===== src/rtl/gpio_msg_link_pkg.sv =====
// Shared types and sizing helpers for the GPIO message link.
package gpio_msg_link_pkg;

    typedef enum logic [2:0] {
        IDLE,
        S_SETUP,
        S_WAIT_ACK,
        S_WAIT_NACK,
        R_WAIT_REQ,
        R_WAIT_NREQ
    } link_state_e;

    localparam int DEF_MSG_BITS    = 128;
    localparam int DEF_LANES       = 4;
    localparam int DEF_SYNC_STAGES = 2;
    localparam int DEF_TIMEOUT     = 1023;

    // Number of beats needed to move one message.
    function automatic int calc_beats(input int msg_bits, input int lanes);
        return msg_bits / lanes;
    endfunction

    // Width of an up-counter that must hold values 0..max_val (beat counter, timer).
    function automatic int calc_cnt_w(input int max_val);
        return (max_val < 2) ? 1 : $clog2(max_val + 1);
    endfunction

endpackage


===== src/rtl/gpio_msg_link_sync_chain.sv =====
// Multi-flop synchroniser for one asynchronous strobe, cleared by reset.
module sync_chain #(
    parameter int STAGES = 2
) (
    input  logic i_clk,
    input  logic i_rst_n,
    input  logic i_d,
    output logic o_q
);

    logic [STAGES-1:0] r_chain;

    always_ff @(posedge i_clk or negedge i_rst_n) begin
        if (!i_rst_n) begin
            r_chain <= '0;
        end else begin
            r_chain <= {r_chain[STAGES-2:0], i_d};
        end
    end

    assign o_q = r_chain[STAGES-1];

endmodule


===== src/rtl/gpio_msg_link.sv =====
// Board-to-board message link: one message moved LSB-first over LANES pins, four-phase req/ack per beat.
// tx_valid/tx_ready: a message is accepted on a cycle where both are high; tx_data must be valid on that cycle.
module gpio_msg_link
    import gpio_msg_link_pkg::*;
#(
    parameter int MSG_BITS    = DEF_MSG_BITS,
    parameter int LANES       = DEF_LANES,
    parameter int SYNC_STAGES = DEF_SYNC_STAGES,
    parameter int TIMEOUT     = DEF_TIMEOUT
) (
    input  logic                clock,
    input  logic                resetn,
    input  logic                role,
    input  logic                tx_valid,
    output logic                tx_ready,
    input  logic [MSG_BITS-1:0] tx_data,
    output logic                rx_valid,
    output logic [MSG_BITS-1:0] rx_data,
    output logic [LANES-1:0]    link_data_out,
    output logic                link_data_oe,
    input  logic [LANES-1:0]    link_data_in,
    output logic                link_req_out,
    input  logic                link_req_in,
    output logic                link_ack_out,
    input  logic                link_ack_in,
    output logic                busy,
    output logic                timeout_err
);

    localparam int BEATS   = calc_beats(MSG_BITS, LANES);
    localparam int BEAT_W  = calc_cnt_w(BEATS - 1);
    localparam int TIMER_W = calc_cnt_w(TIMEOUT);
    localparam logic [BEAT_W-1:0]  LAST_BEAT  = BEAT_W'(BEATS - 1);
    localparam logic [TIMER_W-1:0] TIMER_LAST = TIMER_W'(TIMEOUT - 1);

    link_state_e         r_state;
    link_state_e         w_next_state;
    logic [BEAT_W-1:0]   r_beat;
    logic [TIMER_W-1:0]  r_timer;
    logic [MSG_BITS-1:0] r_shift;
    logic [MSG_BITS-1:0] r_asm;
    logic [MSG_BITS-1:0] r_rx_data;
    logic                r_rx_valid;
    logic                r_timeout_err;
    logic                r_alive;

    logic w_req_s, w_ack_s;
    logic w_tx_ready, w_tx_phase;
    logic w_timer_en, w_expire;
    logic w_start, w_tx_next, w_capture, w_rx_next, w_rx_done;

    sync_chain #(.STAGES(SYNC_STAGES)) u_sync_req (
        .i_clk   (clock),
        .i_rst_n (resetn),
        .i_d     (link_req_in),
        .o_q     (w_req_s)
    );

    sync_chain #(.STAGES(SYNC_STAGES)) u_sync_ack (
        .i_clk   (clock),
        .i_rst_n (resetn),
        .i_d     (link_ack_in),
        .o_q     (w_ack_s)
    );

    // r_alive keeps tx_ready low while reset is held and for the release cycle.
    assign w_tx_ready = (r_state == IDLE) && !role && r_alive;
    assign w_tx_phase = (r_state == S_SETUP) || (r_state == S_WAIT_ACK) || (r_state == S_WAIT_NACK);

    always_comb begin
        w_next_state = r_state;
        w_timer_en   = 1'b0;
        w_expire     = 1'b0;
        w_start      = 1'b0;
        w_tx_next    = 1'b0;
        w_capture    = 1'b0;
        w_rx_next    = 1'b0;
        w_rx_done    = 1'b0;
        case (r_state)
            IDLE: begin
                if (role) begin
                    w_next_state = R_WAIT_REQ;
                end else if (tx_valid && w_tx_ready) begin
                    w_start      = 1'b1;
                    w_next_state = S_SETUP;
                end
            end
            S_SETUP: w_next_state = S_WAIT_ACK;
            S_WAIT_ACK: begin
                w_timer_en = 1'b1;
                if (w_ack_s) w_next_state = S_WAIT_NACK;
            end
            S_WAIT_NACK: begin
                w_timer_en = 1'b1;
                if (!w_ack_s) begin
                    if (r_beat == LAST_BEAT) begin
                        w_next_state = IDLE;
                    end else begin
                        w_tx_next    = 1'b1;
                        w_next_state = S_SETUP;
                    end
                end
            end
            R_WAIT_REQ: begin
                // Waiting for the first beat is the receiver's idle, so it never times out.
                w_timer_en = (r_beat != '0);
                if (w_req_s) begin
                    w_capture    = 1'b1;
                    w_next_state = R_WAIT_NREQ;
                end
            end
            R_WAIT_NREQ: begin
                w_timer_en = 1'b1;
                if (!w_req_s) begin
                    if (r_beat == LAST_BEAT) begin
                        w_rx_done    = 1'b1;
                        w_next_state = IDLE;
                    end else begin
                        w_rx_next    = 1'b1;
                        w_next_state = R_WAIT_REQ;
                    end
                end
            end
            default: w_next_state = IDLE;
        endcase
        // Peer progress on the final cycle wins over the abort.
        if (w_timer_en && (r_timer == TIMER_LAST) && (w_next_state == r_state)) begin
            w_expire     = 1'b1;
            w_next_state = IDLE;
        end
    end

    always_ff @(posedge clock or negedge resetn) begin
        if (!resetn) begin
            r_state       <= IDLE;
            r_beat        <= '0;
            r_timer       <= '0;
            r_shift       <= '0;
            r_asm         <= '0;
            r_rx_data     <= '0;
            r_rx_valid    <= 1'b0;
            r_timeout_err <= 1'b0;
            r_alive       <= 1'b0;
        end else begin
            r_state       <= w_next_state;
            r_alive       <= 1'b1;
            r_rx_valid    <= w_rx_done;
            r_timeout_err <= w_expire;

            if (w_next_state != r_state) r_timer <= '0;
            else if (w_timer_en)         r_timer <= r_timer + 1'b1;

            if (r_state == IDLE)            r_beat <= '0;
            else if (w_tx_next || w_rx_next) r_beat <= r_beat + 1'b1;

            if (w_start)        r_shift <= tx_data;
            else if (w_tx_next) r_shift <= r_shift >> LANES;

            if (w_capture) r_asm[r_beat*LANES +: LANES] <= link_data_in;
            if (w_rx_done) r_rx_data <= r_asm;
        end
    end

    // Strobes decode straight from state so an asynchronous reset drops them at once.
    assign link_data_out = w_tx_phase ? r_shift[LANES-1:0] : '0;
    assign link_data_oe  = w_tx_phase;
    assign link_req_out  = (r_state == S_WAIT_ACK);
    assign link_ack_out  = (r_state == R_WAIT_NREQ);
    assign tx_ready      = w_tx_ready;
    assign busy          = (r_state != IDLE);
    assign rx_valid      = r_rx_valid;
    assign rx_data       = r_rx_data;
    assign timeout_err   = r_timeout_err;

endmodule


===== config.mk =====
export PLATFORM = ihp-sg13g2
export DESIGN_NAME = gpio_msg_link
export DESIGN_NICKNAME = d
export VERILOG_FILES = /design/src/rtl/gpio_msg_link_pkg.sv /design/src/rtl/gpio_msg_link_sync_chain.sv /design/src/rtl/gpio_msg_link.sv
export SDC_FILE = /design/constraint.sdc
export NUM_CORES = 1
export LEC_CHECK = 0
export BUFFER_PORTS_ARGS = -buffer_cell sg13g2_buf_2
export CAP_MARGIN = 30
export CORE_MARGIN = 20
export CORE_UTILIZATION = 62
export CTS_BUF_LIST = sg13g2_buf_4
export DETAILED_ROUTE_END_ITERATION = 10
export PLACE_DENSITY = 0.89
export RECOVER_POWER = 100
export SYNTH_ARGS = -nofsm -noshare
export SYNTH_HDL_FRONTEND = slang
export SYNTH_SLANG_ARGS = --single-unit

===== constraint.sdc =====
create_clock -name clock -period 2.5 [get_ports clock]
set_input_delay 0.375 -clock clock [delete_from_list [all_inputs] [get_ports clock]]
set_output_delay 0.375 -clock clock [all_outputs]
set_load 0.05 [all_outputs]

==> results of run 1 <==
[registers in the layout, summed over array words and instances, names as in the netlist]
name                cells
r_timer                10
rx_valid                1
r_shift               128
u_sync_ack.r_chain      2
r_beat                  5
timeout_err             1
r_alive                 1
rx_data               128
u_sync_req.r_chain      2
r_state                 3
r_asm                 128
[kinds of logic (layout without fill, tap and decap cells)]
logic type	Yosys count	in the layout	share of synthesized area, %
other cells	1	1	0.0222
simple gates	148	148	4.46
xor+xnor	16	16	0.711
mux	504	504	28.0
compound gates	23	23	0.710
buf+inv	101	582	4.81
flops	409	409	61.3
[final timing paths]
| kind | from | end | slack [ns] | depth (start not counted) |
|---|---|---|---|---|
| max in group asynchronous | resetn | rx_data[72] | 1.19 | 5 |
| worst min-delay path | tx_data[124] | r_shift[124] | 0.15 | 3 |
| worst max-delay path | r_beat[4] | rx_data[67] | 0.46 | 7 |
| worst max register to register | r_beat[4] | rx_data[67] | 0.46 | 7 |
| min in group asynchronous | resetn | r_shift[30] | 0.27 | 1 |
| worst min register to register | u_sync_ack.r_chain[0] | u_sync_ack.r_chain[1] | 0.18 | 0 |
[report_power, final]
group	switching (µW)	internal, µW	total, µW
clock network	1540	1470	3020
registers	168	9370	9530
logic	847	699	1550
[layout by cell type (no fill, tap or decap), types with 5 or more instances in the layout]
| cell | n |
|---|---|
| buf_4 | 97 |
| nor3_1 | 23 |
| dfrbpq_1 | 409 |
| nor2_2 | 8 |
| nand3_1 | 14 |
| and2_1 | 17 |
| inv_2 | 8 |
| a22oi_1 | 6 |
| buf_2 | 135 |
| a21oi_1 | 10 |
| inv_1 | 38 |
| nand2_1 | 16 |
| nand2b_1 | 9 |
| nor2b_1 | 9 |
| nand2_2 | 5 |
| nor2_1 | 17 |
| mux2_1 | 504 |
| nor4_1 | 9 |
| nand2b_2 | 8 |
| xnor2_1 | 15 |
| buf_1 | 299 |
[area by class of cell]
class	count	share of cell area, %
Multi-Input combinational cell	691	30.4
Sequential cell	409	55.4
Inverter	17	0.256
Tie cell	1	0.0201
Clock buffer	97	3.89
Timing Repair Buffer	436	9.47
Clock inverter	32	0.566
[worst max-delay path: cells and delay by family (launching register included)]
kind | cells | cell delay (ns)
buffers and inverters | 3 | 0.72
DFF | 1 | 0.25
muxes | 1 | 0.19
and+or+nand+nor | 3 | 0.77
[per-layer routing]
metal / up-vias / global-route usage (%) / share of wire (%)
Metal3: 155 / 17.0 / 46
Metal5: - / 0 / 0
Metal4: 0 / 0.0712 / 1.4
Metal2: 4945 / 24.9 / 52
Metal1: 5498 / - / -
[through the flow]
step	instance area [µm²]	utilization [%]	power [µW]	hold slack (ns)	std cells
finish	36200	69.7	14100	0.147	1683
floorplan	32700	-	10900	0.184	1202
global route	36200	69.7	14500	0.0961	1683
CTS	36500	70.4	14100	0.0115	1681
global placement	34900	67.3	11200	0.186	1552
detailed placement	34900	67.3	11200	0.186	1552
[timing repair]
action | in CTS | in global routing
setup buffers | 0 | 0
hold buffers | 0 | 2
hold endpoints to repair | 0 | 2
==> impl_metrics.csv, run 1 <==
group,metric,value,unit
pwr,peakVddDrop,0.00480,V
routing,wl_metal2,30100,µm
die,core-area,51900,µm²
synthesis,synth_area_leaders,"dfrbpq_1, mux2_1, buf_8",
critical_path,cp-start-kind,"register",
die,die_w,270,µm
synthesis,synth_warnings,1,
sta,rsz0062_at_grt,"false",
routing,wire_per_inst,34.2,µm
global_route,grt_pass1_wl,87300,µm
global_route,grt_pass1_vias,11594,
die,rows,60,
routing,drc,0,
sta,min_period,2.04,ns
synthesis,ys.flop_type,"dfrbpq_1",
sta,max_freq,490,MHz
synthesis,synth_top_area_share,61.3,%
cells_and_area,area_delta_synth_final,10.8,%
critical_path,crit_path_end_kind,"register",
synthesis,synthesis.nets,1340,
sta,finalSetupTns,0,ns
critical_path,critPathArrivalTime,2.36,ns
clock_network,numCtsBuffers,84,
place,port_buffers,276,
cells_and_area,fillers,2153,
min_path,hold_path_class,"input pin to register",
synthesis,synthDistinctLibCells,34,
clock_network,cts_tree,"done",
cells_and_area,drive_above_1_share,15.8,%
sta,setup_ws,0.458,ns
global_route,grt_antenna_before_repair,0,
run_status,violations,"fanout limit",
global_route,grt_overflow,0,
routing,wl,57500,µm
sta,relSlewSlack,77.0,%
clock_network,clock_path_buffers,3,
sta,drv_fanout,1,
sta,setup_viol,0,
cells_and_area,multi_input_area,11000,µm²
flow_run,drv_cap,0,
global_route,grt_usage,10.3,%
global_route,grt_max_degree,17,
cells_and_area,seq_area,20000,µm²
critical_path,crit_path_max_fanout,8,
routing,metal4_length,828,µm
clock_network,htreeDepth,4,
cells_and_area,nNetsFinal,1778,
die,die-area,72700,µm²
place,pre_cts_slack,0.543,ns
die,die_h,270,µm
routing,drt-initial-drc-count,442,
synthesis,synth.most_common_cell,"mux2_1",
synthesis,synth_area,32700,µm²
place,dp_hpwl,45100,µm
routing,viasPerCell,6.30,
die,taps,0,
routing,ant_nets,0,
clock_network,clock_latency,0.44,ns
critical_path,crit_slowest_cell,"and3_1",
synthesis,ys_seq_elements,409,
critical_path,crit_path_frequent_cell,"buf_1",
synthesis,syn_inst,1202,
clock_network,cts-resized-gates,0,
routing,vias,10598,
sta,slew_viol_final,0,
routing,dr_wl_metal3,26600,µm
synthesis,ys_top_cells_by_count,"mux2_1, dfrbpq_1, buf_4",
critical_path,critPathKind,"register to register",
critical_path,required,2.81,ns
sta,hold_viol_final,0,
synthesis,syn_area_per_cell,27.2,µm²
place,gp_congestion,0.581,
critical_path,cp_cell_sequence,"nand2_1 -> nor2_1 -> and3_1 -> buf_1 -> buf_1 -> buf_1 -> mux2_1",
die,pin_count,277,
critical_path,max_stage_delay,0.37,ns
synthesis,yosysSeqAreaShare,61.3,%
routing,firstDrtPassIters,4,
sta,max_slew.worst_pin.slew,0.575,ns
cells_and_area,n_antenna_cell,0,
clock_network,cts_root_buf,"buf_4",
pwr,p_leak,1.22,µW
pwr,p_per_area,389,nW/µm²
clock_network,clk_pin_slew_worst_paths,0.05,ns
synthesis,yosysTopAreaCell,"dfrbpq_1",
run_status,status,"finished with violations",
die,start_util,62.9,%
clock_network,cts.sinks,409,
sta,post-route-period-util,81.7,%
sta,finClkSkew,0.0208,ns
(Power assumes the default switching activity.)
==> inputs of run 2 (changes only) <==
--- a/config.mk
+++ b/config.mk
@@ -8,10 +8,10 @@
 export BUFFER_PORTS_ARGS = -buffer_cell sg13g2_buf_2
 export CAP_MARGIN = 30
 export CORE_MARGIN = 20
-export CORE_UTILIZATION = 62
+export CORE_UTILIZATION = 58
 export CTS_BUF_LIST = sg13g2_buf_4
 export DETAILED_ROUTE_END_ITERATION = 10
-export PLACE_DENSITY = 0.89
+export PLACE_DENSITY = 0.84
 export RECOVER_POWER = 100
 export SYNTH_ARGS = -nofsm -noshare
 export SYNTH_HDL_FRONTEND = slang
==> constraint.sdc (replaced) <==
create_clock -name clock -period 2.1 [get_ports clock]
set_input_delay 0.315 -clock clock [delete_from_list [all_inputs] [get_ports clock]]
set_output_delay 0.315 -clock clock [all_outputs]
set_load 0.05 [all_outputs]
==> run 2 against run 1 <==
  * The run still ends with fanout limit unresolved
  * Sequential cell count is the same
  * Final cell count grew 0.83%
  * Cell area grew 0.33%
  * Clock skew shrank 0.0033 ns
  * Core utilization shrank 4.4 points
  * Clock power grew 20%
  * Sequential share of layout area shrank 0.18 points
  * First-iteration DRC count shrank 6.1%
  * Global-route usage shrank 0.58 points
  * Via count shrank 0.83%
  * Critical endpoint is now rx_data[41]
  * Largest power group unchanged
==> impl_metrics.csv, run 2 (synthesized netlist as in run 1, its figures left out) <==
group,metric,value,unit
cells_and_area,n_antenna_cell,0,
clock_network,clock_path_buffers,3,
cells_and_area,drive_above_1_share,15.7,%
critical_path,path_buf_inv,4,
critical_path,crit_start,"r_beat[2]",
die,die_w,277,µm
run_status,status,"finished with violations",
global_route,grt_usage,9.73,%
cells_and_area,most-common-layout-cells,"mux2_1, dfrbpq_1, buf_1",
global_route,grt_overflow,0,
die,die_h,277,µm
cells_and_area,area_delta_synth_final,11.1,%
sta,max_freq,539,MHz
routing,drt-initial-drc-count,415,
place,gp_congestion,0.586,
clock_network,numCtsBuffers,83,
sta,finalSetupTns,0,ns
critical_path,crit_path_end_kind,"register",
cells_and_area,layout_commonest_cell,"mux2_1",
sta,min_period,1.86,ns
critical_path,reg2reg_from,"r_beat[2]",
clock_network,cts_tree,"done",
clock_network,cts-resized-gates,0,
critical_path,crit_path_max_fanout,8,
min_path,min_from,"tx_data[124]",
sta,max_slew.worst_pin.slew,0.486,ns
clock_network,htreeDepth,4,
clock_network,cts_root_buf,"buf_4",
routing,wl,57600,µm
sta,slew_viol_final,0,
global_route,grt_pass1_wl,87200,µm
routing,viasPerCell,6.19,
sta,relSlewSlack,80.6,%
die,pin_count,277,
die,die-area,76900,µm²
pwr,total_power,16800,µW
critical_path,critPathTopFamily,"buffers and inverters",
global_route,grt_pass1_vias,11745,
critical_path,required,2.42,ns
die,core-area,55600,µm²
place,port_buffers,276,
sta,rsz0062_at_grt,"false",
cells_and_area,fillers,2494,
global_route,grt_antenna_before_repair,0,
pwr,p_per_area,463,nW/µm²
clock_network,clk_pin_slew_worst_paths,0.05,ns
die,taps,0,
critical_path,cp_cell_sequence,"buf_1 -> nand3_1 -> nor2_1 -> and3_1 -> buf_8 -> buf_1 -> buf_1 -> mux2_1",
run_status,violations,"fanout limit",
critical_path,crit_path_frequent_cell,"buf_1",
flow_run,drv_cap,0,
routing,drc,0,
min_path,hold_path_class,"input pin to register",
clock_network,clock_latency,0.44,ns
routing,ant_nets,0,
sta,hold_viol_final,0,
sta,post-route-period-util,88.4,%
routing,firstDrtPassIters,4,
sta,setup_viol,0,
sta,finClkSkew,0.0175,ns
critical_path,crit_slowest_cell,"nand3_1",
cells_and_area,nNetsFinal,1789,
die,start_util,58.8,%
cells_and_area,seq_area,20000,µm²
place,dp_hpwl,45300,µm
die,rows,62,
global_route,grt_max_degree,17,
pwr,p_leak,1.43,µW
critical_path,critPathKind,"register to register",
clock_network,cts.sinks,409,
cells_and_area,multi_input_area,11000,µm²
sta,drv_fanout,1,
sta,whs,0.0819,ns
critical_path,critPathArrivalTime,2.18,ns
critical_path,max_stage_delay,0.24,ns
pwr,peakVddDrop,0.00644,V
routing,wire_per_inst,33.9,µm
routing,vias,10510,
critical_path,cp-start-kind,"register",
==> run 2: changes by cell type in the layout (fill, tap and decap cells not counted), sizes merged <==
cell / before / now
buf: 531 / 543
inv: 49 / 51
==> run 2: where the power goes <==
part / total (µW) / switching (µW) / internal (µW)
clock network: 3610 / 1850 / 1760
logic: 1860 / 1010 / 842
registers: 11400 / 202 / 11100
total: 16800 / 3070 / 13800
==> run 2: worst reg2reg max path, stage by stage (launching register included) <==
cell and delay (ns):
dfrbpq_1 0.20, buf_1 0.17, nand3_1 0.24, nor2_1 0.22
and3_1 0.20, buf_8 0.11, buf_1 0.22, buf_1 0.20
mux2_1 0.19
==> run 2: repair_timing <==
item | 4_1_cts | 5_1_grt
endpoints found under the hold margin | 2 | 0
hold buffers | 2 | 0
setup buffers | 0 | 0
==> run 2: metrics by stage <==
| step | utilization, % | cell area [µm²] | std cells | setup slack, ns |
|---|---|---|---|---|
| floorplan | - | 32700 | 1202 | 0.622 |
| global route | 65.3 | 36300 | 1697 | 0.0846 |
| global placement | 63.1 | 35100 | 1564 | 0.373 |
| detailed placement | 63.1 | 35100 | 1564 | 0.321 |
| CTS | 66.1 | 36800 | 1697 | 0.291 |
| finish | 65.3 | 36300 | 1697 | 0.244 |
==> run 2: path summary, 6_finish.rpt <==
path,endpoint,slack [ns],depth (start not counted)
setup / recovery,rx_data[41],0.24,8
min in group asynchronous,r_shift[87],0.40,2
hold reg to reg,u_sync_ack.r_chain[1],0.20,0
hold / removal,r_shift[124],0.08,3
max in group asynchronous,u_sync_req.r_chain[1],0.93,5
setup reg to reg,rx_data[41],0.24,8
==> run 2: cell type report <==
type | count | area share, %
clock inverters | 34 | 0.620
flip-flops and latches | 409 | 55.2
multi-input cells | 691 | 30.3
tie cells | 1 | 0.0200
inverters | 17 | 0.255
repair buffers | 448 | 9.80
clock buffers | 97 | 3.88
==> run 2: per-layer routing <==
layer	wire length, µm	global-route usage [%]
Metal2	29700	23.1
Metal3	27300	16.5
Metal4	591	0
Metal5	0	0
==> inputs of run 3 (changes only) <==
--- a/config.mk
+++ b/config.mk
@@ -10,8 +10,9 @@
 export CORE_MARGIN = 20
 export CORE_UTILIZATION = 58
 export CTS_BUF_LIST = sg13g2_buf_4
+export CTS_CLUSTER_SIZE = 8
 export DETAILED_ROUTE_END_ITERATION = 10
-export PLACE_DENSITY = 0.84
+export PLACE_DENSITY = 0.9
 export RECOVER_POWER = 100
 export SYNTH_ARGS = -nofsm -noshare
 export SYNTH_HDL_FRONTEND = slang
==> run 3 against run 2 <==
  * The run still ends with fanout limit unresolved
  * Sequential power about the same
  * Register-to-register slack got worse by 0.05 ns
  * Sequential share of layout area decreased by 0.22 points
  * Fmax decreased by 2.7%
==> impl_metrics.csv, run 3 (synthesized netlist as in run 1, its figures left out) <==
group,metric,value,unit
routing,ant_nets,0,
clock_network,clock_latency,0.43,ns
pwr,p_leak,1.44,µW
routing,wire_per_inst,34.4,µm
cells_and_area,most-common-layout-cells,"mux2_1, dfrbpq_1, buf_1",
sta,setup_ws,0.192,ns
clock_network,cts-resized-gates,0,
sta,hold_viol_final,0,
cells_and_area,n_antenna_cell,0,
routing,metal4_length,1040,µm
cells_and_area,fillers,2425,
sta,max_slew.worst_pin.slew,0.497,ns
critical_path,reg2reg_from,"r_state[2]",
sta,rsz0062_at_grt,"false",
sta,drv_fanout,1,
die,start_util,58.8,%
critical_path,crit_path_frequent_cell,"buf_1",
critical_path,max_stage_delay,0.27,ns
routing,vias,10623,
routing,viasPerCell,6.20,
min_path,hold_path_class,"input pin to register",
routing,firstDrtPassIters,4,
run_status,status,"finished with violations",
global_route,grt_usage,9.96,%
clock_network,htreeDepth,4,
place,pre_cts_slack,0.314,ns
run_status,violations,"fanout limit",
sta,finClkSkew,0.0278,ns
global_route,grt_overflow,0,
routing,wl_metal2,30700,µm
pwr,p_per_area,463,nW/µm²
die,rows,62,
critical_path,critPathKind,"register to register",
flow_run,drv_cap,0,
sta,min_period,1.91,ns
critical_path,crit_path_max_fanout,8,
sta,slew_viol_final,0,
critical_path,cp-start-kind,"register",
critical_path,required,2.40,ns
die,die-area,76900,µm²
clock_network,cts.sinks,409,
die,pin_count,277,
die,taps,0,
clock_network,cts_tree,"done",
pwr,total_power,16900,µW
critical_path,cp_cell_sequence,"buf_1 -> nor2b_1 -> and2_1 -> and3_1 -> buf_8 -> buf_1 -> buf_1 -> mux2_1",
place,port_buffers,276,
critical_path,crit_path_end_kind,"register",
sta,post-route-period-util,90.9,%
place,dp_hpwl,45900,µm
sta,max_freq,524,MHz
critical_path,critPathArrivalTime,2.20,ns
clock_network,numCtsBuffers,86,
place,gp_congestion,0.593,
clock_network,clk_pin_slew_worst_paths,0.04,ns
global_route,grt_pass1_vias,11871,
clock_network,clock_path_buffers,3,
die,die_w,277,µm
sta,finalSetupTns,0,ns
cells_and_area,final_util,65.6,%
sta,relSlewSlack,80.2,%
critical_path,critPathTopFamily,"simple AND/OR/NAND/NOR gates",
die,core-area,55600,µm²
critical_path,crit_slowest_cell,"and3_1",
routing,dr_wl_metal3,27200,µm
clock_network,cts_root_buf,"buf_4",
routing,drt-initial-drc-count,430,
sta,setup_viol,0,
global_route,grt_pass1_wl,89400,µm
global_route,grt_antenna_before_repair,0,
cells_and_area,layout_commonest_cell,"mux2_1",
die,die_h,277,µm
cells_and_area,drive_above_1_share,16.0,%
pwr,peakVddDrop,0.00588,V
critical_path,crit_start,"r_state[2]",
cells_and_area,nNetsFinal,1801,
critical_path,path_buf_inv,4,
cells_and_area,area_delta_synth_final,11.6,%
routing,wl,58900,µm
min_path,min_from,"tx_data[124]",
global_route,grt_max_degree,17,
routing,drc,0,
-- run 3: power breakdown --
part	internal (µW)	switching [µW]	total, µW
Clock	1770	1890	3660
Sequential	11100	207	11400
Combinational	849	1010	1860
Total	13800	3100	16900
-- run 3: final cells by class --
type / instances / area (µm²) / area share, %
Clock buffer: 97 / 1410 / 3.86
Clock inverter: 42 / 258 / 0.707
Inverter: 17 / 92.5 / 0.254
Multi-Input combinational cell: 691 / 11000 / 30.2
Sequential cell: 409 / 20000 / 55.0
Tie cell: 1 / 7.26 / 0.0199
Timing Repair Buffer: 457 / 3630 / 9.96
-- run 3: metal layers --
layer   part of all wire [%]  GRT usage, %  vias up
Metal5                     0             0        -
Metal4                   1.8         0.140        0
Metal3                    46          16.6      152
Metal2                    52          23.8     4926
Metal1                     -             -     5545
-- run 3: worst register-to-register path: stages, from the launching register on --
cell,delay [ns]
dfrbpq_1,0.26
buf_1,0.18
nor2b_1,0.23
and2_1,0.15
and3_1,0.27
buf_8,0.15
buf_1,0.09
buf_1,0.22
mux2_1,0.22
-- run 3: path summary, 6_finish.rpt --
kind                                    endpoint  slack [ns]  cells after the start
setup / recovery                     rx_data[36]        0.19                      8
hold / removal                      r_shift[124]        0.09                      3
setup reg to reg                     rx_data[36]        0.19                      8
hold reg to reg            u_sync_ack.r_chain[1]        0.19                      0
max in group asynchronous              r_asm[92]        0.92                      5
min in group asynchronous               r_asm[0]        0.20                      1
-- run 3: per-stage QoR --
step | instance area, µm² | instances | hold WS [ns]
finish | 36500 | 1714 | 0.0852
global route | 36500 | 1714 | 0.0303
detailed placement | 35100 | 1573 | 0.186
global placement | 35100 | 1572 | 0.185
CTS | 36800 | 1714 | 0.0488
floorplan | 32700 | 1202 | 0.184
-- run 3: timing repair --
action                                  in CTS  in global routing
setup buffers                                0                  0
hold buffers                                 2                  0
endpoints found under the setup margin       0                  0
hold endpoints to repair                     2                  0
